$ cat config.mk
export PLATFORM = ihp-sg13g2
export DESIGN_NAME = temporal_select_mux
export DESIGN_NICKNAME = d
export VERILOG_FILES = /design/src/rtl/tnn_temporal_pkg.sv /design/src/rtl/gamma_capture_chan.sv /design/src/rtl/temporal_select_mux.sv
export SDC_FILE = /design/constraint.sdc
export NUM_CORES = 1
export LEC_CHECK = 0
export BUFFER_PORTS_ARGS = -buffer_cell sg13g2_buf_4
export CORE_ASPECT_RATIO = 1.4
export CORE_MARGIN = 20
export CORE_UTILIZATION = 54
export DETAILED_ROUTE_END_ITERATION = 6
export GPL_TIMING_DRIVEN = 0
export PLACE_DENSITY = 0.92
export SLEW_MARGIN = 10
export SYNTH_ARGS = -nofsm -noshare
export SYNTH_HDL_FRONTEND = slang
export SYNTH_SLANG_ARGS = --single-unit
$ cat constraint.sdc
create_clock -name aclk -period 4.82 [get_ports aclk]
set_input_delay 1.446 -clock aclk [delete_from_list [all_inputs] [get_ports aclk]]
set_output_delay 1.446 -clock aclk [all_outputs]
set_load 0.02 [all_outputs]
$ cat src/rtl/tnn_temporal_pkg.sv
// rtl/tnn_temporal_pkg.sv - shared types and spike-code helpers for the temporal select mux
package tnn_temporal_pkg;

    typedef enum logic {
        MODE_EQ = 1'b0,
        MODE_LE = 1'b1
    } mode_e;

    // The NULL (infinite) spike time is encoded as the gamma-cycle length itself.
    function automatic int unsigned null_code(input int unsigned g);
        return g;
    endfunction

    function automatic logic is_null(input int unsigned code, input int unsigned g);
        return code >= g;
    endfunction

endpackage

$ cat src/rtl/gamma_capture_chan.sv
// rtl/gamma_capture_chan.sv - one temporal select channel: capture, late drop, match and spike
module gamma_capture_chan
    import tnn_temporal_pkg::*;
#(
    parameter int GAMMA_CYCLE_WIDTH = 16,
    parameter int PULSE_WIDTH       = 8,
    parameter int NUM_MEMBERS       = 4,
    parameter int CNT_WIDTH         = 4,
    parameter int INPUT_WIDTH       = 5
) (
    input  logic                                   grst,
    input  logic                                   aclk,
    input  logic [CNT_WIDTH-1:0]                   i_cnt,
    input  logic                                   i_last,
    input  mode_e                                  i_mode,
    input  logic                                   i_sel,
    input  logic [NUM_MEMBERS-1:0][INPUT_WIDTH-1:0] i_in,
    output logic                                   o_cap_valid,
    output logic [CNT_WIDTH-1:0]                   o_cap_time,
    output logic                                   o_late_drop,
    output logic [NUM_MEMBERS-1:0][INPUT_WIDTH-1:0] o_out,
    output logic [NUM_MEMBERS-1:0]                 o_spike
);

    localparam logic [INPUT_WIDTH-1:0] NULL_CODE = INPUT_WIDTH'(null_code(GAMMA_CYCLE_WIDTH));
    localparam int PCW = $clog2(PULSE_WIDTH + 1);

    logic                                   r_valid;
    logic [CNT_WIDTH-1:0]                   r_time;
    logic                                   r_late;
    logic [NUM_MEMBERS-1:0][INPUT_WIDTH-1:0] r_out;
    logic [NUM_MEMBERS-1:0]                 r_spike;
    logic [PCW-1:0]                         r_pcnt;

    logic                                   w_cap;
    logic [INPUT_WIDTH-1:0]                 w_t_ext;
    logic [NUM_MEMBERS-1:0]                 w_match;

    // The last cycle of a gamma cycle never captures; it can only be reported as late.
    assign w_cap   = i_sel && !r_valid && !i_last;
    assign w_t_ext = INPUT_WIDTH'(i_cnt);

    always_comb begin
        w_match = '0;
        for (int k = 0; k < NUM_MEMBERS; k++) begin
            if (!is_null(32'(i_in[k]), GAMMA_CYCLE_WIDTH)) begin
                w_match[k] = (i_mode == MODE_LE) ? (i_in[k] <= w_t_ext) : (i_in[k] == w_t_ext);
            end
        end
    end

    always_ff @(posedge aclk or posedge grst) begin
        if (grst) begin
            r_valid <= 1'b0;
            r_time  <= '0;
            r_late  <= 1'b0;
            r_out   <= {NUM_MEMBERS{NULL_CODE}};
            r_spike <= '0;
            r_pcnt  <= '0;
        end else if (i_last) begin
            r_valid <= 1'b0;
            r_time  <= '0;
            r_late  <= i_sel && !r_valid;
            r_out   <= {NUM_MEMBERS{NULL_CODE}};
            r_spike <= '0;
            r_pcnt  <= '0;
        end else begin
            r_late <= 1'b0;
            if (w_cap) begin
                r_valid <= 1'b1;
                r_time  <= i_cnt;
                r_pcnt  <= PCW'(PULSE_WIDTH - 1);
                r_spike <= w_match;
                for (int k = 0; k < NUM_MEMBERS; k++) begin
                    r_out[k] <= w_match[k] ? i_in[k] : NULL_CODE;
                end
            end else if (r_pcnt != '0) begin
                r_pcnt <= r_pcnt - PCW'(1);
            end else begin
                r_spike <= '0;
            end
        end
    end

    assign o_cap_valid = r_valid;
    assign o_cap_time  = r_time;
    assign o_late_drop = r_late;
    assign o_out       = r_out;
    assign o_spike     = r_spike;

endmodule

$ cat src/rtl/temporal_select_mux.sv
// rtl/temporal_select_mux.sv - gamma counter, mode sampling and per-channel capture array
module temporal_select_mux
    import tnn_temporal_pkg::*;
#(
    parameter int GAMMA_CYCLE_WIDTH = 16,
    parameter int PULSE_WIDTH       = 8,
    parameter int NUM_INPUTS        = 16,
    parameter int NUM_SELECTS       = 4,
    parameter int CNT_WIDTH         = $clog2(GAMMA_CYCLE_WIDTH),
    parameter int INPUT_WIDTH       = $clog2(GAMMA_CYCLE_WIDTH + 1)
) (
    input  logic                                   grst,
    input  logic                                   aclk,
    input  logic [NUM_INPUTS-1:0][INPUT_WIDTH-1:0] inputs,
    input  logic [NUM_SELECTS-1:0]                 select,
    input  logic                                   mode,
    output logic                                   gamma_start,
    output logic [NUM_SELECTS-1:0]                 cap_valid,
    output logic [NUM_SELECTS-1:0][CNT_WIDTH-1:0]  cap_time,
    output logic [NUM_INPUTS-1:0][INPUT_WIDTH-1:0] out,
    output logic [NUM_INPUTS-1:0]                  out_spike,
    output logic [NUM_SELECTS-1:0]                 late_drop
);

    logic [CNT_WIDTH-1:0] r_cnt;
    mode_e                r_mode_q;
    logic                 w_zero;
    logic                 w_last;
    mode_e                w_mode_eff;

    assign w_zero = (r_cnt == '0);
    assign w_last = (r_cnt == CNT_WIDTH'(GAMMA_CYCLE_WIDTH - 1));

    always_ff @(posedge aclk or posedge grst) begin
        if (grst) begin
            r_cnt    <= '0;
            r_mode_q <= MODE_EQ;
        end else begin
            r_cnt <= w_last ? '0 : r_cnt + CNT_WIDTH'(1);
            if (w_zero) begin
                r_mode_q <= mode_e'(mode);
            end
        end
    end

    // A capture in the counter==0 cycle must see the live mode, not last cycle's sample.
    assign w_mode_eff  = w_zero ? mode_e'(mode) : r_mode_q;
    assign gamma_start = w_zero;

    for (genvar c = 0; c < NUM_SELECTS; c++) begin : g_chan
        localparam int NM = (NUM_INPUTS - c + NUM_SELECTS - 1) / NUM_SELECTS;

        logic [NM-1:0][INPUT_WIDTH-1:0] w_in;
        logic [NM-1:0][INPUT_WIDTH-1:0] w_out;
        logic [NM-1:0]                  w_spk;

        for (genvar k = 0; k < NM; k++) begin : g_member
            assign w_in[k]                     = inputs[c + k * NUM_SELECTS];
            assign out[c + k * NUM_SELECTS]       = w_out[k];
            assign out_spike[c + k * NUM_SELECTS] = w_spk[k];
        end

        gamma_capture_chan #(
            .GAMMA_CYCLE_WIDTH (GAMMA_CYCLE_WIDTH),
            .PULSE_WIDTH       (PULSE_WIDTH),
            .NUM_MEMBERS       (NM),
            .CNT_WIDTH         (CNT_WIDTH),
            .INPUT_WIDTH       (INPUT_WIDTH)
        ) u_chan (
            .grst        (grst),
            .aclk        (aclk),
            .i_cnt       (r_cnt),
            .i_last      (w_last),
            .i_mode      (w_mode_eff),
            .i_sel       (select[c]),
            .i_in        (w_in),
            .o_cap_valid (cap_valid[c]),
            .o_cap_time  (cap_time[c]),
            .o_late_drop (late_drop[c]),
            .o_out       (w_out),
            .o_spike     (w_spk)
        );
    end

endmodule

## Word level (Yosys, flattened, before mapping)

Cells that the tools add are included.

| word-level totals | value |
|---|---|
| bits in registers | 141 |
| word-level logic and storage cells | 224 |

| operators by class | value |
|---|---|
| add/sub/neg operators | 5 |
| $lt $le $gt $ge | 32 |
| eq/ne operators | 21 |
| mux-type cells | 102 |
| reductions and logical operators | 26 |

Operators by type and width:

| kind | count |
|---|---|
| $mux 20 | 8 |
| $mux 4 | 33 |
| $eq 5x4->1 | 16 |
| $ge 5x5->1 const B | 16 |
| $le 5x4->1 | 16 |
| $mux 5 | 16 |
| $mux 1 | 45 |
| $reduce_bool 4->1 | 4 |
| $sub 4x1->4 const B | 4 |
| $ne 3x1->1 const B | 4 |
| $reduce_bool 3->1 | 4 |
| $logic_and 1x1->1 | 8 |
| $reduce_bool 2->1 | 4 |
| $logic_not 1->1 | 5 |
| $add 4x1->4 const B | 1 |
| $eq 4x4->1 const B | 1 |
| $logic_not 4->1 | 1 |

## Depth between registers and ports, before layout

Gate-level depths: netlist of the first run.

| logic depth | value |
|---|---|
| word-level depth | 7 |
| depth in mapped cells | 9 |
| gate-level depth less buffers | 5 |

## Cells and area by module

From an unflattened synthesis of the first run, not the netlist that was laid out.

| unflattened totals | value |
|---|---|
| cell total of the unflattened synthesis | 832 |
| area, all modules | 13,569.7 um^2 |

By module, submodules not included:

| module | instances | cells an instance | area an instance (um^2) | sequential area each (um^2) |
|---|---|---|---|---|
| gamma_capture_chan | 4 | 204 | 3,300.4 | 1,665.6 |
| temporal_select_mux | 1 | 16 | 368.3 | 244.9 |

## Least setup slack after synthesis of the first run

Ideal clock, no wire load.

| timing | value |
|---|---|
| kind | input -> register |
| start | in select[0] |
| end | reg g_chan[0].u_chan.r_out, in the netlist g_chan[0].u_chan.o_out[0] |
| library setup time | 0.127 ns |
| data arrival time | 2.103 ns |
| slack | 2.590 ns |
| cell stages on the path | 7 |
| cells stage by stage | nor2b_1 buf_2 nand3b_1 a221oi_1 o21ai_1 buf_2 o21ai_1 |

| on the way | value |
|---|---|
| cells in the longest elaborated chain, start to end | 3 |

Ends and longest elaborated chain:

| element | line | RTL |
|---|---|---|
| start: declaration | temporal_select_mux.sv:15 | `input logic [NUM_SELECTS-1:0] select,` |
| $logic_and 1x1->1 (2 in a row) | gamma_capture_chan.sv:40 | `assign w_cap = i_sel && !r_valid && !i_last;` |
| $reduce_bool 2->1 (no line) | -- |  |
| end signal: assignment | gamma_capture_chan.sv:57 | `r_out <= {NUM_MEMBERS{NULL_CODE}};` |
| end signal: assignment | gamma_capture_chan.sv:64 | `r_out <= {NUM_MEMBERS{NULL_CODE}};` |
| end signal: indexed assignment | gamma_capture_chan.sv:75 | `r_out[k] <= w_match[k] ? i_in[k] : NULL_CODE;` |
| end: declaration | gamma_capture_chan.sv:31 | `logic [NUM_MEMBERS-1:0][INPUT_WIDTH-1:0] r_out;` |

Every way passes these cells.
A chain may end at the register's enable or synchronous reset.

## Final worst setup path of the first run

| timing | value |
|---|---|
| start | in select[0] |
| end | reg g_chan[0].u_chan.r_out, in the netlist g_chan[0].u_chan.o_out[3] |

The elaborated chain is that of the path after synthesis.

==> results of run 1 <==
[registers in the layout, indices dropped and copies added, names as in the netlist]
signal                     count
g_chan.u_chan.o_cap_time      16
g_chan.u_chan.o_spike         16
r_cnt                          4
g_chan.u_chan.o_late_drop      4
g_chan.u_chan.r_pcnt          16
g_chan.u_chan.o_out           80
g_chan.u_chan.o_cap_valid      4
r_mode_q                       1
[power groups by stage]
stage / Combinational [W] / Sequential, W / Clock, W
floorplan: 0.0000726 / 0.00162 / 0
global placement: 0.000142 / 0.00163 / 0
detailed placement: 0.000156 / 0.00161 / 0
CTS: 0.000159 / 0.00160 / 0.00143
global route: 0.000173 / 0.00160 / 0.00148
finish: 0.000161 / 0.00160 / 0.00143
[critical path: cells and delay by family]
| family | cells | cell delay [ns] |
|---|---|---|
| buffers and inverters | 4 | 0.57 |
| AND/OR/NAND/NOR | 2 | 0.37 |
| AO/OA/AOI/OAI | 3 | 0.35 |
[metrics by stage]
step	worst slack [ns]	TNS [ns]	hold WS [ns]	std cells	power (W)
after global routing	2.26	0	0.301	1171	0.00326
final	2.33	0	0.284	1171	0.00319
after CTS	2.35	0	0.285	1171	0.00319
after detailed placement	1.97	0	0.279	1109	0.00177
after global placement	-0.170	-16.89	0.274	1049	0.00177
after floorplan	0.760	0	0.266	842	0.00170
[cell type report]
cell class,instances,area share (%)
Multi-Input combinational cell,537,26.3
Sequential cell,141,38.5
Clock buffer,49,8.38
Buffer,68,4.28
Clock inverter,13,0.394
Inverter,96,2.98
Timing Repair Buffer,267,19.2
[logic make-up (layout without fill, tap and decap cells)]
group / Yosys count / in the layout / share of synthesized area [%]
compound gates: 187 / 187 / 13.8
xor+xnor: 3 / 3 / 0.336
buf+inv: 164 / 493 / 10.1
flops: 141 / 141 / 53.4
mux: 1 / 1 / 0.154
simple gates: 346 / 346 / 22.2
[layer usage]
layer / GRT usage [%] / vias up / part of all wire [%]
Metal1: - / 3470 / -
Metal2: 36.9 / 3480 / 53
Metal3: 18.4 / 382 / 40
Metal4: 0.531 / 7 / 6.8
Metal5: 0 / - / 0.13
[final timing paths]
check	endpoint	slack, ns	cells past startpoint
worst max register to register	g_chan[3].u_chan.r_pcnt[1]$_DFFE_PP0P_	2.94	10
worst max-delay path	g_chan[0].u_chan.o_out[3]$_DFFE_PP0P_	2.33	9
max in group asynchronous	g_chan[0].u_chan.o_out[4]$_DFFE_PP1P_	2.36	7
worst min register to register	g_chan[2].u_chan.o_out[13]$_DFFE_PP0P_	0.28	2
min in group asynchronous	g_chan[1].u_chan.r_pcnt[3]$_DFFE_PP0P_	1.58	4
worst min-delay path	g_chan[2].u_chan.o_out[13]$_DFFE_PP0P_	0.28	2
[synth_stat cells]
library cell and number:
a21oi_1 45, a221oi_1 16, a22oi_1 4, and2_1 16, buf_1 16, buf_2 32
buf_4 12, buf_8 8, dfrbpq_1 141, inv_1 95, inv_8 1, mux2_2 1
nand2_1 180, nand2_2 1, nand2b_1 59, nand3_1 9, nand3b_1 16, nand4_1 9
nor2_1 15, nor2_2 2, nor2b_1 16, nor3_1 15, nor4_2 1, o21ai_1 122
or2_1 7, xnor2_1 2, xor2_1 1
==> flow_summary.ini, run 1 <==
[setup_path]
critPathRequiredTime_ns = 5.05
critPathMaxStageDelay_ns = 0.24
end_kind = flop
critical_path.startpoint_type = input pin
cp_cell_sequence = buf_4, nor2b_1, buf_2, buf_1, nand3b_1, a221oi_1, o21ai_1, buf_2, o21ai_1
critPathKind = in -> reg
timing.rr.start = r_cnt[2]$_DFF_PP0_
critPathArrivalTime_ns = 2.73
crit_path_top_delay_cell = nor2b_1
startpoint = select[0]
cp_max_fo = 8

[timing]
drv_fanout = 1
rsz0062_at_grt = false
max_slew.worst_pin.slew_ns = 0.429
period_minus_slack_ns = 2.49
slew_violations = 0
relSlewSlack_pct = 82.9
skew_ns = 0.0167
max_freq_mhz = 401
fin_crit_sh_pct = 51.7
setup_violations = 0
hold_viol = 0

[layout]
fin_nets = 1247
regArea_sq_um = 6910
final_area_sq_um = 18000
fillers = 925
layout_commonest_cell = buf_4
n_antenna_cell = 0
syn_to_final_growth_pct = 38.7
drive_gt1_share_pct = 26.8
multi_input_area_sq_um = 4730
final_cell_mix = buf_4, nand2_1, dfrbpq_1
post-route-util_pct = 77.4

[power_and_ir_drop]
p_leak_nw = 502
p_sw_w = 0.000528
seq_power_share_pct = 50.2
p_clk_share_pct = 44.8
p_per_area_nw_per_um2 = 178
p_comb_share_pct = 5.0
p_int_w = 0.00266
vdd_drop_max_uv = 6070
swShare_pct = 16.6

[synthesis]
syn_avg_cell_area_sq_um = 15.4
synth_area_sq_um = 12900
syn_inst = 842
syn_nets = 929
synth-seq-area-share_pct = 53.4
yosysTopAreaCell = dfrbpq_1
synth_top_area_share_pct = 53.4
ys_warn_count = 1
synth_area_leaders = dfrbpq_1, nand2_1, o21ai_1
synth.distinct_cells = 27
synth-seq-cells = 141

[placed_design]
portBuffers = 207
dp_hpwl_um = 28100
dpl-instance-area_sq_um = 16400
place_congestion = 0.540

[floorplanning]
fp.dieW_um = 171
nWellTaps = 0
core-area_sq_um = 23200
die_area_sq_um = 38100
ios = 208
die_h_um = 223
initial_utilization_pct = 55.8
num_rows = 47

[clocking]
path_clk_slew_ns = 0.02
postCtsHoldBufs = 0
cts_buffers = 49
ctsResizeCount = 0
cts_root_buffer = buf_8
postCtsSetupRepairBufs = 0
cts.path.max_buffers = 3
cts_tree = done
htreeDepth = 5
cts_sinks = 141
clk_latency_ns = 0.37

[route]
wl_um = 38000
drt-metal2-wl_um = 20100
vias_per_cell = 6.27
vias = 7339
drt_iter0_markers = 523
drc_errors = 0
antenna_left = 0
wl_per_cell_um = 32.5
wl_metal3_um = 15300
dr.pass1.iters = 5
wl_metal4_um = 2570

[worst_hold_path]
hold_path_class = reg -> reg
worstHoldStart = g_chan[2].u_chan.o_out[13]$_DFFE_PP0P_

[run_status]
violations = max-fanout violations
status = finished with violations

[global_route]
grt-ovfl-total = 0
track_usage_pct = 13.4
antenna_found_initial = 0
first_global_vias = 7004
grt_pass1_wl_um = 55000
grt_max_degree = 17

[flow_run]
cap_violations = 0
(Power assumes the default switching activity.)
==> inputs of run 2 (changes only) <==
==> constraint.sdc (replaced) <==
create_clock -name aclk -period 2.55 [get_ports aclk]
set_input_delay 0.765 -clock aclk [delete_from_list [all_inputs] [get_ports aclk]]
set_output_delay 0.765 -clock aclk [all_outputs]
set_load 0.02 [all_outputs]
==> flow_summary.ini, run 2 (same netlist as run 1, synthesis figures left out) <==
[clocking]
cts_buffers = 49
postCtsHoldBufs = 0
ctsResizeCount = 0
htreeDepth = 5
cts.path.max_buffers = 3
cts_root_buffer = buf_8
clk_latency_ns = 0.37
cts_sinks = 141
path_clk_slew_ns = 0.03
cts_tree = done
postCtsSetupRepairBufs = 0

[placed_design]
place_congestion = 0.549
dpl-instance-area_sq_um = 16400
pre_cts_slack_ns = 0.453
portBuffers = 207
dp_hpwl_um = 28800

[run_status]
violations = max-fanout violations
status = finished with violations

[setup_path]
critPathArrivalTime_ns = 2.15
timing.rr.start = r_cnt[2]$_DFF_PP0_
critical_path.startpoint_type = flop
critPathKind = reg -> reg
critPathRequiredTime_ns = 2.78
end_kind = flop
crit_path_top_delay_cell = nor2_2
critPathMaxStageDelay_ns = 0.28
r2r_slack_ns = 0.63
cp_max_fo = 8
cp_cell_sequence = buf_8, buf_8, buf_1, nand3_1, nor2_2, buf_8, buf_1, buf_2, buf_1, a21oi_1
endpoint = g_chan[0].u_chan.o_cap_time[2]$_DFFE_PP0P_
r2r.worst_path.cells = 10
regToRegEndpoint = g_chan[0].u_chan.o_cap_time[2]$_DFFE_PP0P_
startpoint = r_cnt[2]$_DFF_PP0_

[global_route]
grt_pass1_wl_um = 54600
grt-ovfl-total = 0
track_usage_pct = 13.3
antenna_found_initial = 0
first_global_vias = 6967
grt_max_degree = 17

[timing]
max_slew.worst_pin.slew_ns = 0.486
drv_fanout = 1
slew_violations = 0
fin_crit_sh_pct = 75.4
max_freq_mhz = 520
relSlewSlack_pct = 80.6
period_minus_slack_ns = 1.92
fin_ws_ns = 0.628
setup_violations = 0
rsz0062_at_grt = false
finalSetupTns_ns = 0
hold_viol = 0
holdWs_ns = 0.282
skew_ns = 0.0151

[route]
dr.pass1.iters = 4
wl_per_cell_um = 32.2
vias_per_cell = 6.23
drc_errors = 0
antenna_left = 0
drt_iter0_markers = 671
vias = 7287
wl_um = 37700

[flow_run]
cap_violations = 0

[floorplanning]
initial_utilization_pct = 55.8
nWellTaps = 0
die_h_um = 223
fp.dieW_um = 171
num_rows = 47
die_area_sq_um = 38100
ios = 208
core-area_sq_um = 23200

[power_and_ir_drop]
p_per_area_nw_per_um2 = 335
p_leak_nw = 503
vdd_drop_max_uv = 9430

[layout]
final_cell_mix = buf_4, nand2_1, dfrbpq_1
syn_to_final_growth_pct = 38.7
n_antenna_cell = 0
final_area_sq_um = 18000
fin_nets = 1246
layout_commonest_cell = buf_4
largest_register_ffs = 80
drive_gt1_share_pct = 26.9

[worst_hold_path]
hold_path_class = reg -> reg
==> run 2: layout make-up <==
type / count / area (sq um)
clock buffer: 49 / 1500
sequential: 141 / 6910
clock inverter: 13 / 70.8
inverter: 96 / 537
fill: 926 / 5240
buffer: 68 / 769
timing repair buffer: 266 / 3430
multi-input combinational: 537 / 4730
==> run 2: report_power, final <==
part	switching, W	internal [W]
sequential	0.0000115	0.00301
clock	0.000817	0.00187
combinational	0.000162	0.000142
total	0.000991	0.00503
==> run 2: worst min-delay path by stage <==
stage                     slack (ns)                                     end                                    from  depth (start not counted)
final                           0.28  g_chan[3].u_chan.o_out[16]$_DFFE_PP0P_  g_chan[3].u_chan.o_out[16]$_DFFE_PP0P_                          2
after global routing            0.30  g_chan[2].u_chan.o_out[11]$_DFFE_PP0P_  g_chan[2].u_chan.o_out[11]$_DFFE_PP0P_                          2
after CTS                       0.29  g_chan[2].u_chan.o_out[11]$_DFFE_PP0P_  g_chan[2].u_chan.o_out[11]$_DFFE_PP0P_                          2
after detailed placement        0.28  g_chan[2].u_chan.o_out[11]$_DFFE_PP0P_  g_chan[2].u_chan.o_out[11]$_DFFE_PP0P_                          2
after global placement          0.27   g_chan[1].u_chan.o_out[2]$_DFFE_PP0P_   g_chan[1].u_chan.o_out[2]$_DFFE_PP0P_                          2
after floorplan                 0.27  g_chan[0].u_chan.o_out[14]$_DFFE_PP1P_  g_chan[0].u_chan.o_out[14]$_DFFE_PP1P_                          2
==> run 2: metrics by stage <==
stage,util [%],cells,power [W]
CTS,77.4,1170,0.00602
global placement,68.8,1049,0.00333
floorplan,-,842,0.00319
finish,77.4,1170,0.00602
detailed placement,70.6,1108,0.00334
global route,77.4,1170,0.00615
==> run 2: critical path: cells and delay by family (launching register included) <==
| kind | cells | cell delay, ns |
|---|---|---|
| AND/OR/NAND/NOR | 2 | 0.46 |
| flip-flops | 1 | 0.19 |
| buffers and inverters | 7 | 1.05 |
| AO/OA/AOI/OAI | 1 | 0.09 |
==> run 2: routing by layer <==
| metal | wire length (um) | vias up | part of all wire, % | GRT usage, % |
|---|---|---|---|---|
| Metal4 | 3130 | 6 | 8.3 | 0.640 |
| Metal1 | - | 3466 | - | - |
| Metal2 | 19300 | 3405 | 51 | 36.5 |
| Metal5 | 17 | - | 0.045 | 0 |
| Metal3 | 15200 | 410 | 40 | 18.3 |
==> inputs of run 3 (changes only) <==
--- a/config.mk
+++ b/config.mk
@@ -8,10 +8,10 @@
 export BUFFER_PORTS_ARGS = -buffer_cell sg13g2_buf_4
 export CORE_ASPECT_RATIO = 1.4
 export CORE_MARGIN = 20
-export CORE_UTILIZATION = 54
+export CORE_UTILIZATION = 49
 export DETAILED_ROUTE_END_ITERATION = 6
 export GPL_TIMING_DRIVEN = 0
-export PLACE_DENSITY = 0.92
+export PLACE_DENSITY = 0.88
 export SLEW_MARGIN = 10
 export SYNTH_ARGS = -nofsm -noshare
 export SYNTH_HDL_FRONTEND = slang
==> constraint.sdc (replaced) <==
create_clock -name aclk -period 1.63 [get_ports aclk]
set_input_delay 0.489 -clock aclk [delete_from_list [all_inputs] [get_ports aclk]]
set_output_delay 0.489 -clock aclk [all_outputs]
set_load 0.02 [all_outputs]
==> flow_summary.ini, run 3 (same netlist as run 1, synthesis figures left out) <==
[placed_design]
portBuffers = 207
dp_cells = 1108
place_congestion = 0.542
pre_cts_slack_ns = -0.281
dp_hpwl_um = 28400

[worst_hold_path]
hold_path_class = reg -> reg

[run_status]
violations = max-fanout violations
status = finished with violations

[layout]
syn_to_final_growth_pct = 39.2
multi_input_area_sq_um = 4740
n_antenna_cell = 0
post-route-util_pct = 69.7
regArea_sq_um = 6910
final_cell_count_no_fill = 1172
drive_gt1_share_pct = 28.4
fillers = 1220
layout_commonest_cell = buf_4
largest_register_ffs = 80
fin_nets = 1248
final_cell_mix = buf_4, nand2_1, dfrbpq_1

[route]
vias_per_cell = 6.04
dr.pass1.iters = 4
wl_metal3_um = 14800
top_layer_used = Metal5
wl_metal4_um = 2380
drc_errors = 0
drt_iter0_markers = 373
antenna_left = 0
wl_um = 36100
vias = 7074
drt-metal2-wl_um = 18900
wl_per_cell_um = 30.8

[floorplanning]
initial_utilization_pct = 50.1
fp.dieW_um = 177
die_h_um = 232
ios = 208
die_area_sq_um = 41200
core-area_sq_um = 25900
nWellTaps = 0
num_rows = 50

[flow_run]
cap_violations = 0

[global_route]
grt_max_degree = 17
first_global_vias = 6748
track_usage_pct = 11.7
grt-ovfl-total = 0
antenna_found_initial = 0
grt_pass1_wl_um = 52600

[setup_path]
cp_max_fo = 8
critical_path.startpoint_type = flop
end_kind = flop
critPathRequiredTime_ns = 1.86
critPathArrivalTime_ns = 1.78
critPathKind = reg -> reg

[timing]
fin_crit_sh_pct = 95.2
skew_ns = 0.00671
max_slew.worst_pin.slew_ns = 0.389
fin_ws_ns = 0.0788
holdWs_ns = 0.280
period_minus_slack_ns = 1.55
relSlewSlack_pct = 84.5
setup_violations = 0
hold_viol = 0
drv_fanout = 1
slew_violations = 0
rsz0062_at_grt = false
max_freq_mhz = 645

[clocking]
htreeDepth = 5
cts_sinks = 141
cts_tree = done
path_clk_slew_ns = 0.02
clk_latency_ns = 0.37
cts.path.max_buffers = 3
cts_root_buffer = buf_8
cts_buffers = 49

[power_and_ir_drop]
p_leak_nw = 646
p_per_area_nw_per_um2 = 521
vdd_drop_max_uv = 17500
finalPower_w = 0.00938
-- run 3: changes by cell type in the layout (fill, tap and decap cells not counted), sizes merged --
cell	before	now
buf	383	385
-- run 3: final cells by class --
cell class,count,area share [%]
plain buffers,68,4.27
clock buffers,49,8.35
clock inverters,13,0.393
inverters,96,3.00
multi-input cells,537,26.3
flip-flops and latches,141,38.3
repair buffers,268,19.3
-- run 3: power by group --
group,total (W),internal [W],switching [W]
Combinational,0.000470,0.000224,0.000246
Clock,0.00418,0.00293,0.00125
Sequential,0.00473,0.00471,0.0000166
-- run 3: timing repair --
action                                  in CTS  in global routing
pin swaps                                    2                  2
endpoints found under the setup margin     107                 76
setup buffers                                2                  0
hold buffers                                 0                  0
gates resized for setup                     11                  9
gates cloned                                 0                  0
-- run 3: critical path, cell delays in order (launching register included) --
cell and delay [ns]:
dfrbpq_1 0.18, buf_8 0.08, nor4_2 0.20, mux2_2 0.24, buf_8 0.08, buf_4 0.12
inv_8 0.03, buf_2 0.14, o21ai_1 0.09, buf_2 0.14, o21ai_1 0.11
-- run 3: per-layer routing --
metal   up-vias  track usage [%]
Metal5        -                0
Metal4        4            0.543
Metal3      304             16.7
Metal2     3293             31.3
Metal1     3473                -
-- run 3: path summary, 6_finish.rpt --
path                                                            start                                      to  slack, ns  cells after the start
max in group asynchronous                                        grst   g_chan[2].u_chan.o_out[4]$_DFFE_PP1P_       0.17                      7
worst min register to register  g_chan[1].u_chan.o_out[2]$_DFFE_PP0P_   g_chan[1].u_chan.o_out[2]$_DFFE_PP0P_       0.28                      2
worst max register to register                     r_cnt[2]$_DFF_PP0_   g_chan[2].u_chan.o_out[7]$_DFFE_PP0P_       0.08                     10
min in group asynchronous                                        grst  g_chan[1].u_chan.r_pcnt[1]$_DFFE_PP0P_       0.50                      3
worst max-delay path                               r_cnt[2]$_DFF_PP0_   g_chan[2].u_chan.o_out[7]$_DFFE_PP0P_       0.08                     10
worst min-delay path            g_chan[1].u_chan.o_out[2]$_DFFE_PP0P_   g_chan[1].u_chan.o_out[2]$_DFFE_PP0P_       0.28                      2
-- run 3: metrics by stage --
stage	setup TNS (ns)	cell area, sq um
2_1_floorplan	0	12900
3_3_place_gp	-2.61	16000
3_5_place_dp	-17.89	16400
4_1_cts	0	18000
5_1_grt	0	18000
6_report	0	18000
